===== config.mk =====
export PLATFORM = asap7
export DESIGN_NAME = pipe_ctrl
export DESIGN_NICKNAME = d
export VERILOG_FILES = /design/src/rtl/pipe_ctrl.sv
export SDC_FILE = /design/constraint.sdc
export NUM_CORES = 1
export LEC_CHECK = 0
export BUFFER_PORTS_ARGS = -buffer_cell BUFx2_ASAP7_75t_R
export CORE_MARGIN = 2
export CORE_UTILIZATION = 50
export CORNER = TC
export CTS_CLUSTER_DIAMETER = 40
export DETAILED_ROUTE_END_ITERATION = 8
export PLACE_DENSITY = 0.89
export RECOVER_POWER = 100
export SYNTH_ARGS = -nofsm -noshare
export SYNTH_HDL_FRONTEND = slang
export SYNTH_SLANG_ARGS = --single-unit

===== constraint.sdc =====
# times in ps, capacitances in fF
create_clock -name clk -period 1074 [get_ports clk]
set_input_delay 161.1 -clock clk [delete_from_list [all_inputs] [get_ports clk]]
set_output_delay 161.1 -clock clk [all_outputs]
set_load 0.5 [all_outputs]

===== src/rtl/pipe_ctrl.sv =====
// Pipeline hazard/flush/stall controller with an SRAM access FSM and a saturating freeze counter.
// Optional build macro PIPE_CTRL_FWD_EN: with forwarding present, only EXE loads cause RAW stalls.
module pipe_ctrl #(
  parameter int unsigned SRAM_WAIT = 4
) (
  input  logic        clk,
  input  logic        rst,
  input  logic [3:0]  id_src1,
  input  logic        id_use_src1,
  input  logic [3:0]  id_src2,
  input  logic        id_two_src,
  input  logic [3:0]  exe_dest,
  input  logic        exe_wb_en,
  input  logic        exe_mem_read_en,
  input  logic [3:0]  mem_dest,
  input  logic        mem_wb_en,
  input  logic        branch_taken,
  input  logic        mem_req,
  output logic        freeze,
  output logic        hazard,
  output logic        flush,
  output logic        mem_stall,
  output logic        sram_start,
  output logic [15:0] stall_count
);

  typedef enum logic [1:0] {IDLE, BUSY, DONE} state_t;

  localparam logic [3:0] CNT_INIT = 4'(SRAM_WAIT - 1);

  state_t      state_q, state_d;
  logic [3:0]  cnt_q, cnt_d;
  logic [15:0] stall_count_q, stall_count_d;
  logic        exe_match, mem_match, raw;

  assign exe_match = exe_wb_en & ((id_use_src1 & (exe_dest == id_src1)) |
                                  (id_two_src  & (exe_dest == id_src2)));

`ifdef PIPE_CTRL_FWD_EN
  // ALU results are forwarded, so only a load still in EXE must stall decode.
  logic unused_mem_fields;
  assign unused_mem_fields = ^{mem_dest, mem_wb_en};
  assign raw = exe_match & exe_mem_read_en;
  assign mem_match = 1'b0;
`else
  logic unused_load_flag;
  assign unused_load_flag = exe_mem_read_en;
  assign mem_match = mem_wb_en & ((id_use_src1 & (mem_dest == id_src1)) |
                                  (id_two_src  & (mem_dest == id_src2)));
  assign raw = exe_match | mem_match;
`endif

  assign mem_stall  = (state_q == BUSY) & ~rst;
  assign sram_start = (state_q == IDLE) & mem_req & ~rst;
  assign hazard     = raw & ~branch_taken & ~mem_stall;
  assign flush      = branch_taken & ~mem_stall;
  assign freeze     = hazard | mem_stall;
  assign stall_count = stall_count_q;

  always_comb begin
    state_d       = state_q;
    cnt_d         = cnt_q;
    stall_count_d = stall_count_q;
    case (state_q)
      IDLE: begin
        if (mem_req) begin
          state_d = BUSY;
          cnt_d   = CNT_INIT;
        end
      end
      BUSY: begin
        if (cnt_q == 4'd0) state_d = DONE;
        else               cnt_d   = cnt_q - 4'd1;
      end
      DONE:    state_d = IDLE;
      default: state_d = IDLE;
    endcase
    if (freeze && (stall_count_q != 16'hFFFF)) stall_count_d = stall_count_q + 16'd1;
  end

  always_ff @(posedge clk) begin
    if (rst) begin
      state_q       <= IDLE;
      cnt_q         <= 4'd0;
      stall_count_q <= 16'd0;
    end else begin
      state_q       <= state_d;
      cnt_q         <= cnt_d;
      stall_count_q <= stall_count_d;
    end
  end

endmodule


===== asap7_excerpts/config.mk =====
# Excerpt of asap7/config.mk
# A value set with ?= is a default, which the design's own settings replace.
export DONT_USE_CELLS          = *x1p*_ASAP7* *xp*_ASAP7*
export DONT_USE_CELLS          += SDF* ICG*
export IO_PLACER_H             ?= M4
export IO_PLACER_V             ?= M5
export MIN_ROUTING_LAYER       ?= M2
export MIN_CLK_ROUTING_LAYER   ?= M4
export MAX_ROUTING_LAYER       ?= M7

===== asap7_excerpts/tech.lef =====
# Excerpt of asap7/lef/asap7_tech_1x_201209.lef
LAYER M2
  TYPE ROUTING ;
  DIRECTION HORIZONTAL ;
  WIDTH 0.018 ;
  PITCH 0.045 0.036 ;
END M2
LAYER M3
  TYPE ROUTING ;
  DIRECTION VERTICAL ;
  PITCH 0.036 ;
  WIDTH 0.018 ;
END M3
LAYER M4
  TYPE ROUTING ;
  DIRECTION HORIZONTAL ;
  PITCH 0.048 ;
  WIDTH 0.024 ;
END M4
LAYER M5
  TYPE ROUTING ;
  DIRECTION VERTICAL ;
  PITCH 0.048 ;
  WIDTH 0.024 ;
END M5
LAYER M6
  TYPE ROUTING ;
  DIRECTION HORIZONTAL ;
  PITCH 0.064 ;
  WIDTH 0.032 ;
END M6
LAYER M7
  TYPE ROUTING ;
  DIRECTION VERTICAL ;
  PITCH 0.064 ;
  WIDTH 0.032 ;
  TYPE ROUTING ;
  DIRECTION VERTICAL ;
END M7
# Excerpt of asap7/lef/asap7sc7p5t_28_R_1x_220121a.lef
SITE asap7sc7p5t
  CLASS CORE ;
  SIZE 0.054 BY 0.270 ;
END asap7sc7p5t

===== asap7_excerpts/setRC.tcl =====
# Excerpt of asap7/setRC.tcl
# kohm/um and fF/um, for estimates until the routed wires are extracted.
set_layer_rc -layer M2 -resistance 4.62311E-02 -capacitance 1.84542E-01
set_layer_rc -layer M3 -resistance 3.63251E-02 -capacitance 1.53955E-01
set_layer_rc -layer M4 -resistance 2.03083E-02 -capacitance 1.89434E-01
set_layer_rc -layer M5 -resistance 1.93005E-02 -capacitance 1.71593E-01
set_layer_rc -layer M6 -resistance 1.18619E-02 -capacitance 1.76146E-01
set_layer_rc -layer M7 -resistance 1.25311E-02 -capacitance 1.47030E-01
set_wire_rc -signal -resistance 3.23151E-02 -capacitance 1.73323E-01
set_wire_rc -clock -resistance 5.13971E-02 -capacitance 1.44549E-01

===== asap7_excerpts/cells.lib =====
/* Excerpt of the cell library that the flow read, with its values unchanged. It holds, for a
   selection of cell families, the type with the most instances after synthesis (run 1). Some cells
   of the worst setup path after synthesis (run 1) are included. Some of that path's arcs have their
   delay table, with only the index points near the path's slews and loads. Of an arc's conditions,
   only those that set its delay on the path are kept. All files have the units and conditions of
   the first. Everything else is left out. */
/* asap7/lib/NLDM/asap7sc7p5t_INVBUF_RVT_TT_nldm_220122.lib.gz */
library (asap7sc7p5t_INVBUF_RVT_TT_nldm_211120) {
  delay_model : table_lookup;
  capacitive_load_unit (1,ff);
  leakage_power_unit : "1pW";
  time_unit : "1ps";
  voltage_unit : "1V";
  nom_temperature : 25;
  nom_voltage : 0.7;
  operating_conditions (PVT_0P7V_25C) {
    process : 1;
    temperature : 25;
    voltage : 0.7;
  }
  cell (INVx1_ASAP7_75t_R) {
    area : 0.04374;
    leakage_power () {
      value : 51.1588;
    }
    pin (Y) {
      direction : output;
      function : "!A";
      max_capacitance : 46.08;
    }
    pin (A) {
      direction : input;
      capacitance : 0.619928;
    }
  }
}
/* asap7/lib/NLDM/asap7sc7p5t_OA_RVT_TT_nldm_211120.lib.gz */
library (asap7sc7p5t_OA_RVT_TT_nldm_211120) {
  lu_table_template (delay_template_7x7_x1) {
    variable_1 : input_net_transition;
    variable_2 : total_output_net_capacitance;
  }
  cell (OA31x2_ASAP7_75t_R) {
    area : 0.2187;
    pin (Y) {
      direction : output;
      function : "(A1 * B1) + (A2 * B1) + (A3 * B1)";
      max_capacitance : 92.16;
      timing () {
        related_pin : "A2";
        timing_sense : positive_unate;
        timing_type : combinational;
        cell_rise (delay_template_7x7_x1) {
          index_1 ("20, 40, 80");
          index_2 ("1.44, 2.88, 5.76");
          values ( \
            "30.4807, 34.4155, 41.0801", \
            "36.6358, 40.5622, 47.238", \
            "45.9848, 50.0532, 56.8444" \
          );
        }
      }
    }
    pin (A1) {
      direction : input;
      capacitance : 0.881756;
    }
    pin (A2) {
      direction : input;
      capacitance : 0.886317;
    }
    pin (A3) {
      direction : input;
      capacitance : 1.06364;
    }
    pin (B1) {
      direction : input;
      capacitance : 0.5018;
    }
  }
}
/* asap7/lib/NLDM/asap7sc7p5t_SEQ_RVT_TT_nldm_220123.lib */
library (asap7sc7p5t_SEQ_RVT_TT_nldm_220123) {
  cell (DFFHQNx1_ASAP7_75t_R) {
    area : 0.2916;
    leakage_power () {
      value : 229.737;
    }
    pin (QN) {
      direction : output;
      function : "IQN";
      max_capacitance : 46.08;
    }
    pin (CLK) {
      direction : input;
      capacitance : 0.474736;
    }
    pin (D) {
      direction : input;
      capacitance : 0.558822;
    }
    ff (IQN,IQNN) {
      clocked_on : "CLK";
      next_state : "!D";
    }
  }
}
/* asap7/lib/NLDM/asap7sc7p5t_SIMPLE_RVT_TT_nldm_211120.lib.gz */
library (asap7sc7p5t_SIMPLE_RVT_TT_nldm_211120) {
  lu_table_template (delay_template_7x7_x1) {
    variable_1 : input_net_transition;
    variable_2 : total_output_net_capacitance;
  }
  cell (AND2x2_ASAP7_75t_R) {
    area : 0.08748;
    pin (Y) {
      direction : output;
      function : "(A * B)";
      max_capacitance : 92.16;
      timing () {
        related_pin : "B";
        timing_sense : positive_unate;
        timing_type : combinational;
        cell_rise (delay_template_7x7_x1) {
          index_1 ("20, 40");
          index_2 ("1.44, 2.88, 5.76");
          values ( \
            "24.0901, 27.6689, 33.958", \
            "29.1856, 32.8519, 39.2134" \
          );
        }
      }
    }
    pin (A) {
      direction : input;
      capacitance : 0.483326;
    }
    pin (B) {
      direction : input;
      capacitance : 0.526322;
    }
  }
  cell (AND3x1_ASAP7_75t_R) {
    area : 0.08748;
    leakage_power () {
      value : 100.76;
    }
    pin (Y) {
      direction : output;
      function : "(A * B * C)";
      max_capacitance : 46.08;
      timing () {
        related_pin : "C";
        timing_sense : positive_unate;
        timing_type : combinational;
        cell_rise (delay_template_7x7_x1) {
          index_1 ("5, 10");
          index_2 ("0.72, 1.44");
          values ( \
            "23.3016, 27.0503", \
            "24.2844, 28.0267" \
          );
        }
      }
    }
    pin (A) {
      direction : input;
      capacitance : 0.589755;
    }
    pin (B) {
      direction : input;
      capacitance : 0.553015;
    }
    pin (C) {
      direction : input;
      capacitance : 0.55229;
    }
  }
  cell (AND4x1_ASAP7_75t_R) {
    area : 0.10206;
    pin (Y) {
      direction : output;
      function : "(A * B * C * D)";
      max_capacitance : 46.08;
      timing () {
        related_pin : "C";
        timing_sense : positive_unate;
        timing_type : combinational;
        cell_rise (delay_template_7x7_x1) {
          index_1 ("10, 20, 40");
          index_2 ("1.44, 2.88, 5.76");
          values ( \
            "34.2981, 41.2794, 53.57", \
            "36.1195, 43.0939, 55.3747", \
            "39.5005, 46.5106, 58.8373" \
          );
        }
      }
    }
    pin (A) {
      direction : input;
      capacitance : 0.59462;
    }
    pin (B) {
      direction : input;
      capacitance : 0.552521;
    }
    pin (C) {
      direction : input;
      capacitance : 0.549304;
    }
    pin (D) {
      direction : input;
      capacitance : 0.567779;
    }
  }
  cell (XNOR2x2_ASAP7_75t_R) {
    area : 0.16038;
    leakage_power () {
      value : 236.537;
    }
    pin (Y) {
      direction : output;
      function : "(A * B) + (!A * !B)";
      max_capacitance : 92.16;
      timing () {
        related_pin : "A";
        timing_sense : negative_unate;
        timing_type : combinational;
        when : "!B";
        cell_rise (delay_template_7x7_x1) {
          index_1 ("5, 10");
          index_2 ("1.44, 2.88, 5.76");
          values ( \
            "28.9337, 32.2517, 38.2546", \
            "30.276, 33.5852, 39.6059" \
          );
        }
      }
    }
    pin (A) {
      direction : input;
      capacitance : 0.972655;
    }
    pin (B) {
      direction : input;
      capacitance : 0.940348;
    }
  }
}

# The excerpt's cells in the synthesized netlist (run 1)

Cells by type:

| cell                          | number | total area (um2) |
|---|---|---|
| INVx1                         | 24     | 1.050 |
| DFFHQNx1                      | 22     | 6.415 |
| XNOR2x2                       | 17     | 2.726 |
| AND3x1                        | 16     | 1.400 |
| AND2x2                        | 5      | 0.437 |
| AND4x1                        | 4      | 0.408 |
| OA31x2                        | 1      | 0.219 |
| types not in the excerpt (19) | 74     | 7.552 |
| total                         | 163    | 20.208 |

# Slew, load and delay along the worst setup path after synthesis (run 1)

Ideal clock, no wire load.

Kind: input to output
Input arrival: 161.1 ps

Arc by arc:

| cell    | timing arc | edge in and out | input slew (ps) | load capacitance (fF) | arc delay (ps) |
|---|---|---|---|---|---|
| XNOR2x2 | A -> Y     | fall -> rise    | 0.0             | 0.55                  | 25.5 |
| AND3x1  | C -> Y     | rise -> rise    | 8.8             | 0.55                  | 23.2 |
| AND4x1  | C -> Y     | rise -> rise    | 11.4            | 2.56                  | 40.0 |
| OA31x2  | A2 -> Y    | rise -> rise    | 30.2            | 3.10                  | 38.1 |
| AND2x2  | B -> Y     | rise -> rise    | 20.7            | 0.50                  | 21.9 |

Arrival time: 309.8 ps
Data required time: 912.9 ps
Slack: 603.1 ps

==> results of run 1 <==
[cell usage after synthesis (all sizes together)]
cell type	n
OAI21	5
NAND2	5
XNOR2	17
OR4	3
OA211	4
NOR2	8
OA31	1
AND4	4
OR2	5
DFFHQN	22
AO21	10
AO31	1
OA22	1
BUF	6
OR5	5
INV	24
AO22	2
AOI21	4
AND3	17
NOR3	2
OA21	3
AND2	5
OR3	9
[final timing paths]
path	startpoint	to	slack, ps	cells after the start
setup / recovery	exe_dest[1]	freeze	556	7
hold / removal	cnt_q[3]	cnt_q[3]	59	1
setup reg to reg	stall_count[4]	stall_count[12]	647	7
hold reg to reg	cnt_q[3]	cnt_q[3]	59	1
[final cells by class]
type                            instances  share of cell area
Clock buffer                            3            0.008945
Clock inverter                          1            0.002982
Inverter                               24             0.04293
Multi-Input combinational cell        111              0.4991
Sequential cell                        22              0.2624
Tap cell                               44             0.05247
Timing Repair Buffer                   44              0.1312
[where the power goes]
group	switching [W]	total [W]	internal [W]	leakage, nW
Sequential	0.000000671	0.0000258	0.0000251	4.85
Combinational	0.00000512	0.0000118	0.00000663	16.2
Clock	0.00000784	0.0000111	0.00000330	0.281
Total	0.0000136	0.0000487	0.0000350	21.3
[through the flow]
step           hold slack [ps]  total power (W)
2_1_floorplan            57.59       0.00003564
3_3_place_gp             59.45       0.00003868
3_5_place_dp             60.42       0.00003875
4_1_cts                  58.89       0.00004886
5_1_grt                  62.70       0.00005003
6_report                 58.96       0.00004870
[worst max-delay path: stages]
cell     delay [ps]
BUFx2            18
XNOR2x2          29
AND3x1           25
AND4x1           41
OA31x2           40
OR2x2            23
BUFx2            18
[layout by cell type (no fill, tap or decap)]
cell type,n
NOR3x1,2
OA21x2,3
OR4x1,3
AND2x2,5
OR3x1,9
OA22x2,1
OA211x2,4
AOI21x1,4
AND3x2,1
BUFx2,47
AO31x2,1
AO22x1,2
XNOR2x2,17
OR2x2,5
OR5x1,5
AND4x1,4
AO21x1,10
DFFHQNx1,22
NAND2x1,5
OA31x2,1
INVx3,1
INVx1,24
NOR2x1,8
OAI21x1,5
AND3x1,16
[registers in the layout, summed over array words and instances (netlist names)]
signal and count:
stall_count 16, state_q 2, cnt_q 4
[cells by family after synthesis]
| group | Yosys count | synth area share |
|---|---|---|
| DFF | 22 | 0.3175 |
| and+or+nand+nor | 63 | 0.2929 |
| xor gates and xnor gates | 17 | 0.1349 |
| AOI/OAI and AO/OA | 31 | 0.1760 |
| buffers and inverters | 30 | 0.07864 |
[metal layers]
layer,GRT usage,vias up
M3,0.07961,81
M7,0,-
M1,-,639
M4,0.02584,21
M5,0.02579,0
M2,0.09162,781
M6,0,0
==> flow_summary.toml, run 1 <==
[worst_setup_path]
cp.required_ps = 913
critPathKind = "input port to output pin"
worstPathMaxFanout = 5
endpoint_kind = "output pin"
arrival_ps = 357
cp-start-kind = "input port"

[layout]
drive_gt1_frac = 0.4195
fill_cells = 189
final_nets = 231
fin_area_sq_um = 24.45
area_growth_pct = 21.00
multi_input_area_sq_um = 12.20
fin_util = 0.6571
finalNonFillerCells = 249
antenna_cells = 0
register_area_sq_um = 6.415

[pwr]
ir_worst_vdd_mv = 0.7809
p_per_area_nw_per_um2 = 1992
cellLeakagePower_nw = 21.34

[floorplanning]
die_x_microns = 10.36
rows = 22
die-area_sq_um = 107.3
coreArea_sq_um = 37.21
chipHeight_microns = 10.36
num_io_pins = 46
initial_utilization = 0.5431

[detailed_routing]
drt.antenna.violating_nets = 0
drtIter0Drc = 36
first_pass_iters = 2
route.m3.wl_microns = 175
routed_via_density = 6.112
m2Wirelength_microns = 153
drt-wirelength-per-cell_microns = 1.602
routed.top_layer = "M5"
m4WireLength_microns = 44
vias = 1522
wl_microns = 399
drcViolationCount = 0

[yosys]
yosysSeqAreaShare = 0.3175
synth.top_cell.area_share = 0.3175
yosys.area.top_type = "DFFHQNx1"
synth_nets = 188
synth_area_sq_um = 20.21
yosysUniqueCellTypes = 26
syn_avg_cell_area_sq_um = 0.1240
synth_area_leaders = "DFFHQNx1 (32%), XNOR2x2 (13%), AND3x1 (6.9%)"
ys_ff_latch = 22
syn_inst = 163
yosysWarningCount = 1

[global_route]
grt_usage = 0.04514
grt_pass1_wl_microns = 648
grt_pass1_vias = 1440
grt.overflow.total = 0
grt_max_degree = 18

[sta]
period_needed_ps = 518.2
clock.fmax_ghz = 1.930
rsz0062_at_grt = "false"
fin_tns_setup_ps = 0
tightest_slew_ps = 109.5
setup_viol = 0
max_slew_margin = 0.6578
setup_ws_ps = 555.8
fin_skew_ps = 4.743
slew_violations = 0
min_period_over_period = 0.4825
finalHoldViolCount = 0

[clock_network]
cts_sinks = 22
clkTransAtPathRegs_ps = 40
ctsResizeCount = 0
numCtsBuffers = 3
clockRootBuffer = "BUFx2"
cts_tree = "done"
clock_path_buffers = 2
clock_latency_ps = 50
cts_setup_buffers = 0
ctsHoldBuffers = 0
cts_max_level = 1

[min_path]
hp-class = "flop to flop"

[outcome]
outcome = "finished, final reports clean"

[placement]
io_buffers = 44
dpl_cell_area_sq_um = 24.16
dp_hpwl_microns = 335.6
gp_congestion = 0.5247
place_ws_ps = 556.0
post-place-cells = 245

[flow_run]
cap_violations = 0
No activity file was read; power rests on OpenSTA's default activity.
==> inputs of run 2 (changes only) <==
ABC_AREA = 1   (was default)
clock period = 436 ps   (was 1074 ps; I/O delays follow)
==> run 2 against run 1 <==
  * Synthesized area is 34% higher
  * Sequential share of layout area is 6.0 points lower
  * Clock-buffer cell count is 1 higher
  * Die area is 20% higher
  * Power grew to 3.1 times the previous value
  * Non-clock buffer count is 2 higher
  * First-iteration DRC count is 11% lower
  * Sequential cell count stayed put
  * Hold slack worse by 19 ps
  * Highest routed layer unchanged
==> flow_summary.toml, run 2 <==
[detailed_routing]
route.m3.wl_microns = 235
drcViolationCount = 0
wl_microns = 477
drt-wirelength-per-cell_microns = 1.477
routed_via_density = 5.663
m4WireLength_microns = 38
drtIter0Drc = 32
first_pass_iters = 3
m2Wirelength_microns = 167
drt.antenna.violating_nets = 0
vias = 1829

[clock_network]
clock_path_buffers = 2
cts_setup_buffers = 0
cts_max_level = 1
ctsResizeCount = 0
clkTransAtPathRegs_ps = 39
numCtsBuffers = 3
clockRootBuffer = "BUFx2"
clock_latency_ps = 49
cts_tree = "done"
cts_sinks = 22
ctsHoldBuffers = 0

[yosys]
ys_ff_latch = 22
synthFlopType = "DFFHQNx1"
yosysWarningCount = 1
synth.top_cell.area_share = 0.2369
yosysSeqAreaShare = 0.2369
synth_area_leaders = "DFFHQNx1 (24%), NOR2x1 (13%), XOR2x2 (11%)"
synth_nets = 251
synth_area_sq_um = 27.08
syn_avg_cell_area_sq_um = 0.1198
yosys.area.top_type = "DFFHQNx1"
ys_async_sr_fraction = 0
synth_commonest_cells = "NOR2x1 (41), INVx1 (32), DFFHQNx1 (22), NAND2x1 (22), XOR2x2 (19)"
synth_most_common_cell = "NOR2x1"
yosysUniqueCellTypes = 29
syn_inst = 226

[global_route]
grt.overflow.total = 0
grt_pass1_vias = 1799
grt_max_degree = 18
grt_usage = 0.04649
grt_pass1_wl_microns = 767

[worst_setup_path]
regToRegSetupSlack_ps = 105
max_stage_delay_ps = 73
critPathKind = "flop to flop"
arrival_ps = 371
cp-start-kind = "flop"
cp_common_cell = "NOR2x1"
endpoint_kind = "flop"
slowest_stage = "DFFHQNx1"
worstPathMaxFanout = 14
path_cells = "NOR2x1, AND4x1, NAND3x2, NOR3x1, INVx1, OAI21x1, BUFx2, NOR2x1, NOR2x2"
cp.required_ps = 476

[floorplanning]
die_x_microns = 11.36
num_io_pins = 46
chipHeight_microns = 11.36
die-area_sq_um = 129.0
coreArea_sq_um = 51.18
rows = 26
initial_utilization = 0.5291

[sta]
fin_tns_setup_ps = 0
period_needed_ps = 330.7
slew_violations = 0
finalHoldViolCount = 0
rsz0062_at_grt = "false"
clock.fmax_ghz = 3.024
tightest_slew_ps = 79.99
hold_ws_ps = 39.90
setup_viol = 0
fin_skew_ps = 4.627
max_slew_margin = 0.7500
min_period_over_period = 0.7585

[layout]
final_nets = 297
largest_register_ffs = 16
antenna_cells = 0
final_common_cell = "BUFx2"
area_growth_pct = 16.86
most-common-layout-cells = "BUFx2 (49), NOR2x1 (41), INVx1 (34)"
drive_gt1_frac = 0.3506

[pwr]
cellLeakagePower_nw = 26.42
ir_worst_vdd_mv = 1.282
p_per_area_nw_per_um2 = 4766

[placement]
io_buffers = 44
dp_hpwl_microns = 408.4
gp_congestion = 0.5444

[outcome]
outcome = "finished, final reports clean"

[flow_run]
cap_violations = 0

[min_path]
hp-class = "input port to flop"
-- run 2: report_power, final --
part / internal (W) / leakage (nW) / switching, W
Combinational: 0.0000236 / 21.2 / 0.0000290
Sequential: 0.0000647 / 4.88 / 0.00000329
Clock: 0.0000113 / 0.341 / 0.0000188
Total: 0.0000996 / 26.4 / 0.0000511
-- run 2: area by class of cell --
| class | instances | area [sq um] |
|---|---|---|
| clock buffer | 4 | 0.3353 |
| fill | 282 | 19.54 |
| inverter | 37 | 1.720 |
| multi-input combinational | 162 | 18.30 |
| sequential | 22 | 6.415 |
| tap | 52 | 1.516 |
| timing repair buffer | 46 | 3.353 |
-- run 2: metrics by stage --
step	setup WS, ps	instances	area, sq um	power (W)	util
after floorplan	153.8	226	27.08	0.0001122	-
after global placement	109.9	319	31.38	0.0001235	0.6131
after detailed placement	107.8	319	31.38	0.0001242	0.6131
after CTS	108.1	323	31.71	0.0001523	0.6197
after global routing	86.63	323	31.64	0.0001562	0.6182
final	105.3	323	31.64	0.0001508	0.6182
-- run 2: routing by layer --
metal  part of all wire  vias to the layer above  global-route usage
M7                    0                        -                   0
M6                    0                        0                   0
M5                0.073                        0             0.02347
M4                0.080                       30             0.01997
M3                 0.49                       74             0.09588
M2                 0.35                      948             0.08685
M1                    -                      777                   -
-- run 2: cells by family after synthesis --
family                    count (synthesis)  synth area share
and+or+nand+nor                          95            0.3457
buffers and inverters                    42           0.08670
AOI/OAI and AO/OA                        38            0.1567
xor gates and xnor gates                 29            0.1739
DFF                                      22            0.2369
-- run 2: worst paths after layout --
check                   end      startpoint  cells past startpoint
max          stall_count[6]  stall_count[0]                      9
min          stall_count[9]             rst                      2
max reg2reg  stall_count[6]  stall_count[0]                      9
min reg2reg      state_q[1]        cnt_q[3]                      1
-- run 2: worst max-delay path: cells and delay by family, from the launching register on --
kind | cells | cell delay [ps]
buf+inv | 2 | 66
simple gates | 6 | 170
compound gates | 1 | 9
flops | 1 | 73
==> inputs of run 3 (changes only) <==
ABC_AREA = 0   (was 1)
CORE_UTILIZATION = 47   (was 50)
PLACE_DENSITY = 0.88   (was 0.89)
clock period = 285 ps   (was 436 ps; I/O delays follow)
==> run 3 against run 2 <==
  * The run now ends with setup timing unresolved
  * Clock skew is 0.19 ps lower
  * Hold slack worse by 12 ps
  * Sequential power is 42% higher
  * Non-clock buffer count is 34 higher
  * Sequential cell count stayed put
  * Die area is 14% lower
  * Combinational power is 4.4% higher
  * Largest cell class unchanged
  * Highest routed layer unchanged
==> flow_summary.toml, run 3 (synthesis results as in run 1) <==
[outcome]
outcome = "finished, violations left"
violations = "setup timing"

[pwr]
power_frac_clock = 0.197
combinationalPowerShare = 0.291
p_switching_w = 0.00005112
p_int_w = 0.0001379
cellLeakagePower_nw = 27.39
p_seq_frac = 0.512
total_power_w = 0.0001891
switching_share = 0.2704
p_per_area_nw_per_um2 = 6843
ir_worst_vdd_mv = 3.215

[layout]
final_common_cell = "BUFx2"
largest_register_ffs = 16
final_nets = 267
multi_input_area_sq_um = 12.32
finalNonFillerCells = 286
fin_area_sq_um = 27.63
register_area_sq_um = 6.415
area_growth_pct = 36.72
antenna_cells = 0
drive_gt1_frac = 0.5167
most-common-layout-cells = "BUFx2 (57), BUFx3 (25), INVx1 (23)"
fin_util = 0.6866
fill_cells = 201

[sta]
period_needed_ps = 361.9
hold_ws_ps = 27.71
setup_viol = 16
finalHoldViolCount = 0
clock.fmax_ghz = 2.763
slew_violations = 0
min_period_over_period = 1.270
fin_skew_ps = 4.440
max_slew_margin = 0.6915
setup_ws_ps = -76.89
tightest_slew_ps = 98.71
rsz0062_at_grt = "true"

[worst_setup_path]
cp_common_cell = "OR5x1"
arrival_ps = 397
endpoint_kind = "flop"
cp-start-kind = "flop"
slowest_stage = "DFFHQNx1"
path_cells = "OR5x1, OR5x1, OR4x1, OR3x1, OA211x2, NAND2x2, AND3x2"
critPathKind = "flop to flop"
max_stage_delay_ps = 59
worstPathMaxFanout = 8
cp.required_ps = 321

[clock_network]
cts_tree = "done"
clkTransAtPathRegs_ps = 36
clock_path_buffers = 2
clock_latency_ps = 48
cts_max_level = 1
cts_sinks = 22
numCtsBuffers = 3
clockRootBuffer = "BUFx2"

[placement]
io_buffers = 44
dpl_cell_area_sq_um = 26.46
post-place-cells = 272
gp_congestion = 0.5267
dp_hpwl_microns = 389

[global_route]
grt_pass1_vias = 1695
grt_pass1_wl_microns = 757
grt.overflow.total = 0
grt_usage = 0.05241
grt_max_degree = 15

[detailed_routing]
drt.antenna.violating_nets = 0
drcViolationCount = 0
wl_microns = 481
drt-wirelength-per-cell_microns = 1.682
drtIter0Drc = 11
first_pass_iters = 3
route.m3.wl_microns = 230
vias = 1712
m2Wirelength_microns = 157
m4WireLength_microns = 73
routed_via_density = 5.986

[floorplanning]
die-area_sq_um = 111.5
rows = 23
num_io_pins = 46
initial_utilization = 0.5022
chipHeight_microns = 10.56
die_x_microns = 10.56
coreArea_sq_um = 40.24

[flow_run]
cap_violations = 0

[min_path]
hp-class = "input port to flop"
==> run 3: cell types whose count changed in the layout (fill, tap and decap cells not counted), sizes merged, moves of 5 or more <==
cell	previous run	this run
AND3	6	17
AND2	10	5
NOR2	45	8
OR2	0	5
OAI21	18	5
XNOR2	8	17
INV	37	24
XOR2	21	0
AOI21	12	4
BUF	50	83
NAND2	22	5
OR5	0	5
OR3	2	9
==> run 3: worst max-delay path, delay by kind of cell, from the launching register on <==
| kind | cells | cell delay (ps) |
|---|---|---|
| flip-flops | 1 | 59 |
| AND/OR/NAND/NOR | 6 | 232 |
| AO/OA/AOI/OAI | 1 | 58 |
==> run 3: final timing paths <==
path	to	slack, ps	cells past startpoint	startpoint
max	stall_count[12]	-77	7	stall_count[0]
min	stall_count[3]	28	3	rst
min reg2reg	cnt_q[3]	61	1	cnt_q[3]
max reg2reg	stall_count[12]	-77	7	stall_count[0]
==> run 3: power by group through the flow <==
stage	logic (W)	clock network, W	registers (W)
finish	0.0000550	0.0000372	0.0000968
floorplan	0.0000337	0	0.000101
detailed placement	0.0000500	0	0.000101
CTS	0.0000538	0.0000372	0.0000969
global placement	0.0000493	0	0.000101
global route	0.0000572	0.0000398	0.0000971
==> run 3: timing repair <==
item / in CTS / in global routing
resized for setup: 3 / 2
endpoints found under the setup margin: 20 / 18
hold buffers: 0 / 0
setup buffers: 10 / 2
pin swaps: 20 / 6
==> run 3: metal layers <==
metal / part of all wire / track usage / vias to the layer above
M1: - / - / 710
M2: 0.33 / 0.08970 / 875
M3: 0.48 / 0.1097 / 107
M4: 0.15 / 0.03841 / 20
M5: 0.040 / 0.01751 / 0
M6: 0 / 0 / 0
M7: 0 / 0 / -
==> run 3: metrics by stage <==
step                setup slack, ps  TNS [ps]
global route                 -85.73     -1021
floorplan                    -111.3     -1310
finish                       -76.89    -880.1
CTS                          -76.83    -893.0
detailed placement           -81.78    -961.2
global placement             -76.27    -874.4
==> run 3: cell type report <==
type                       count  share of cell area
clock buffer                   3            0.007916
inverter                      24             0.03852
timing repair buffer          80              0.2269
tap                           46             0.04855
sequential                    22              0.2322
multi-input combinational    111              0.4459
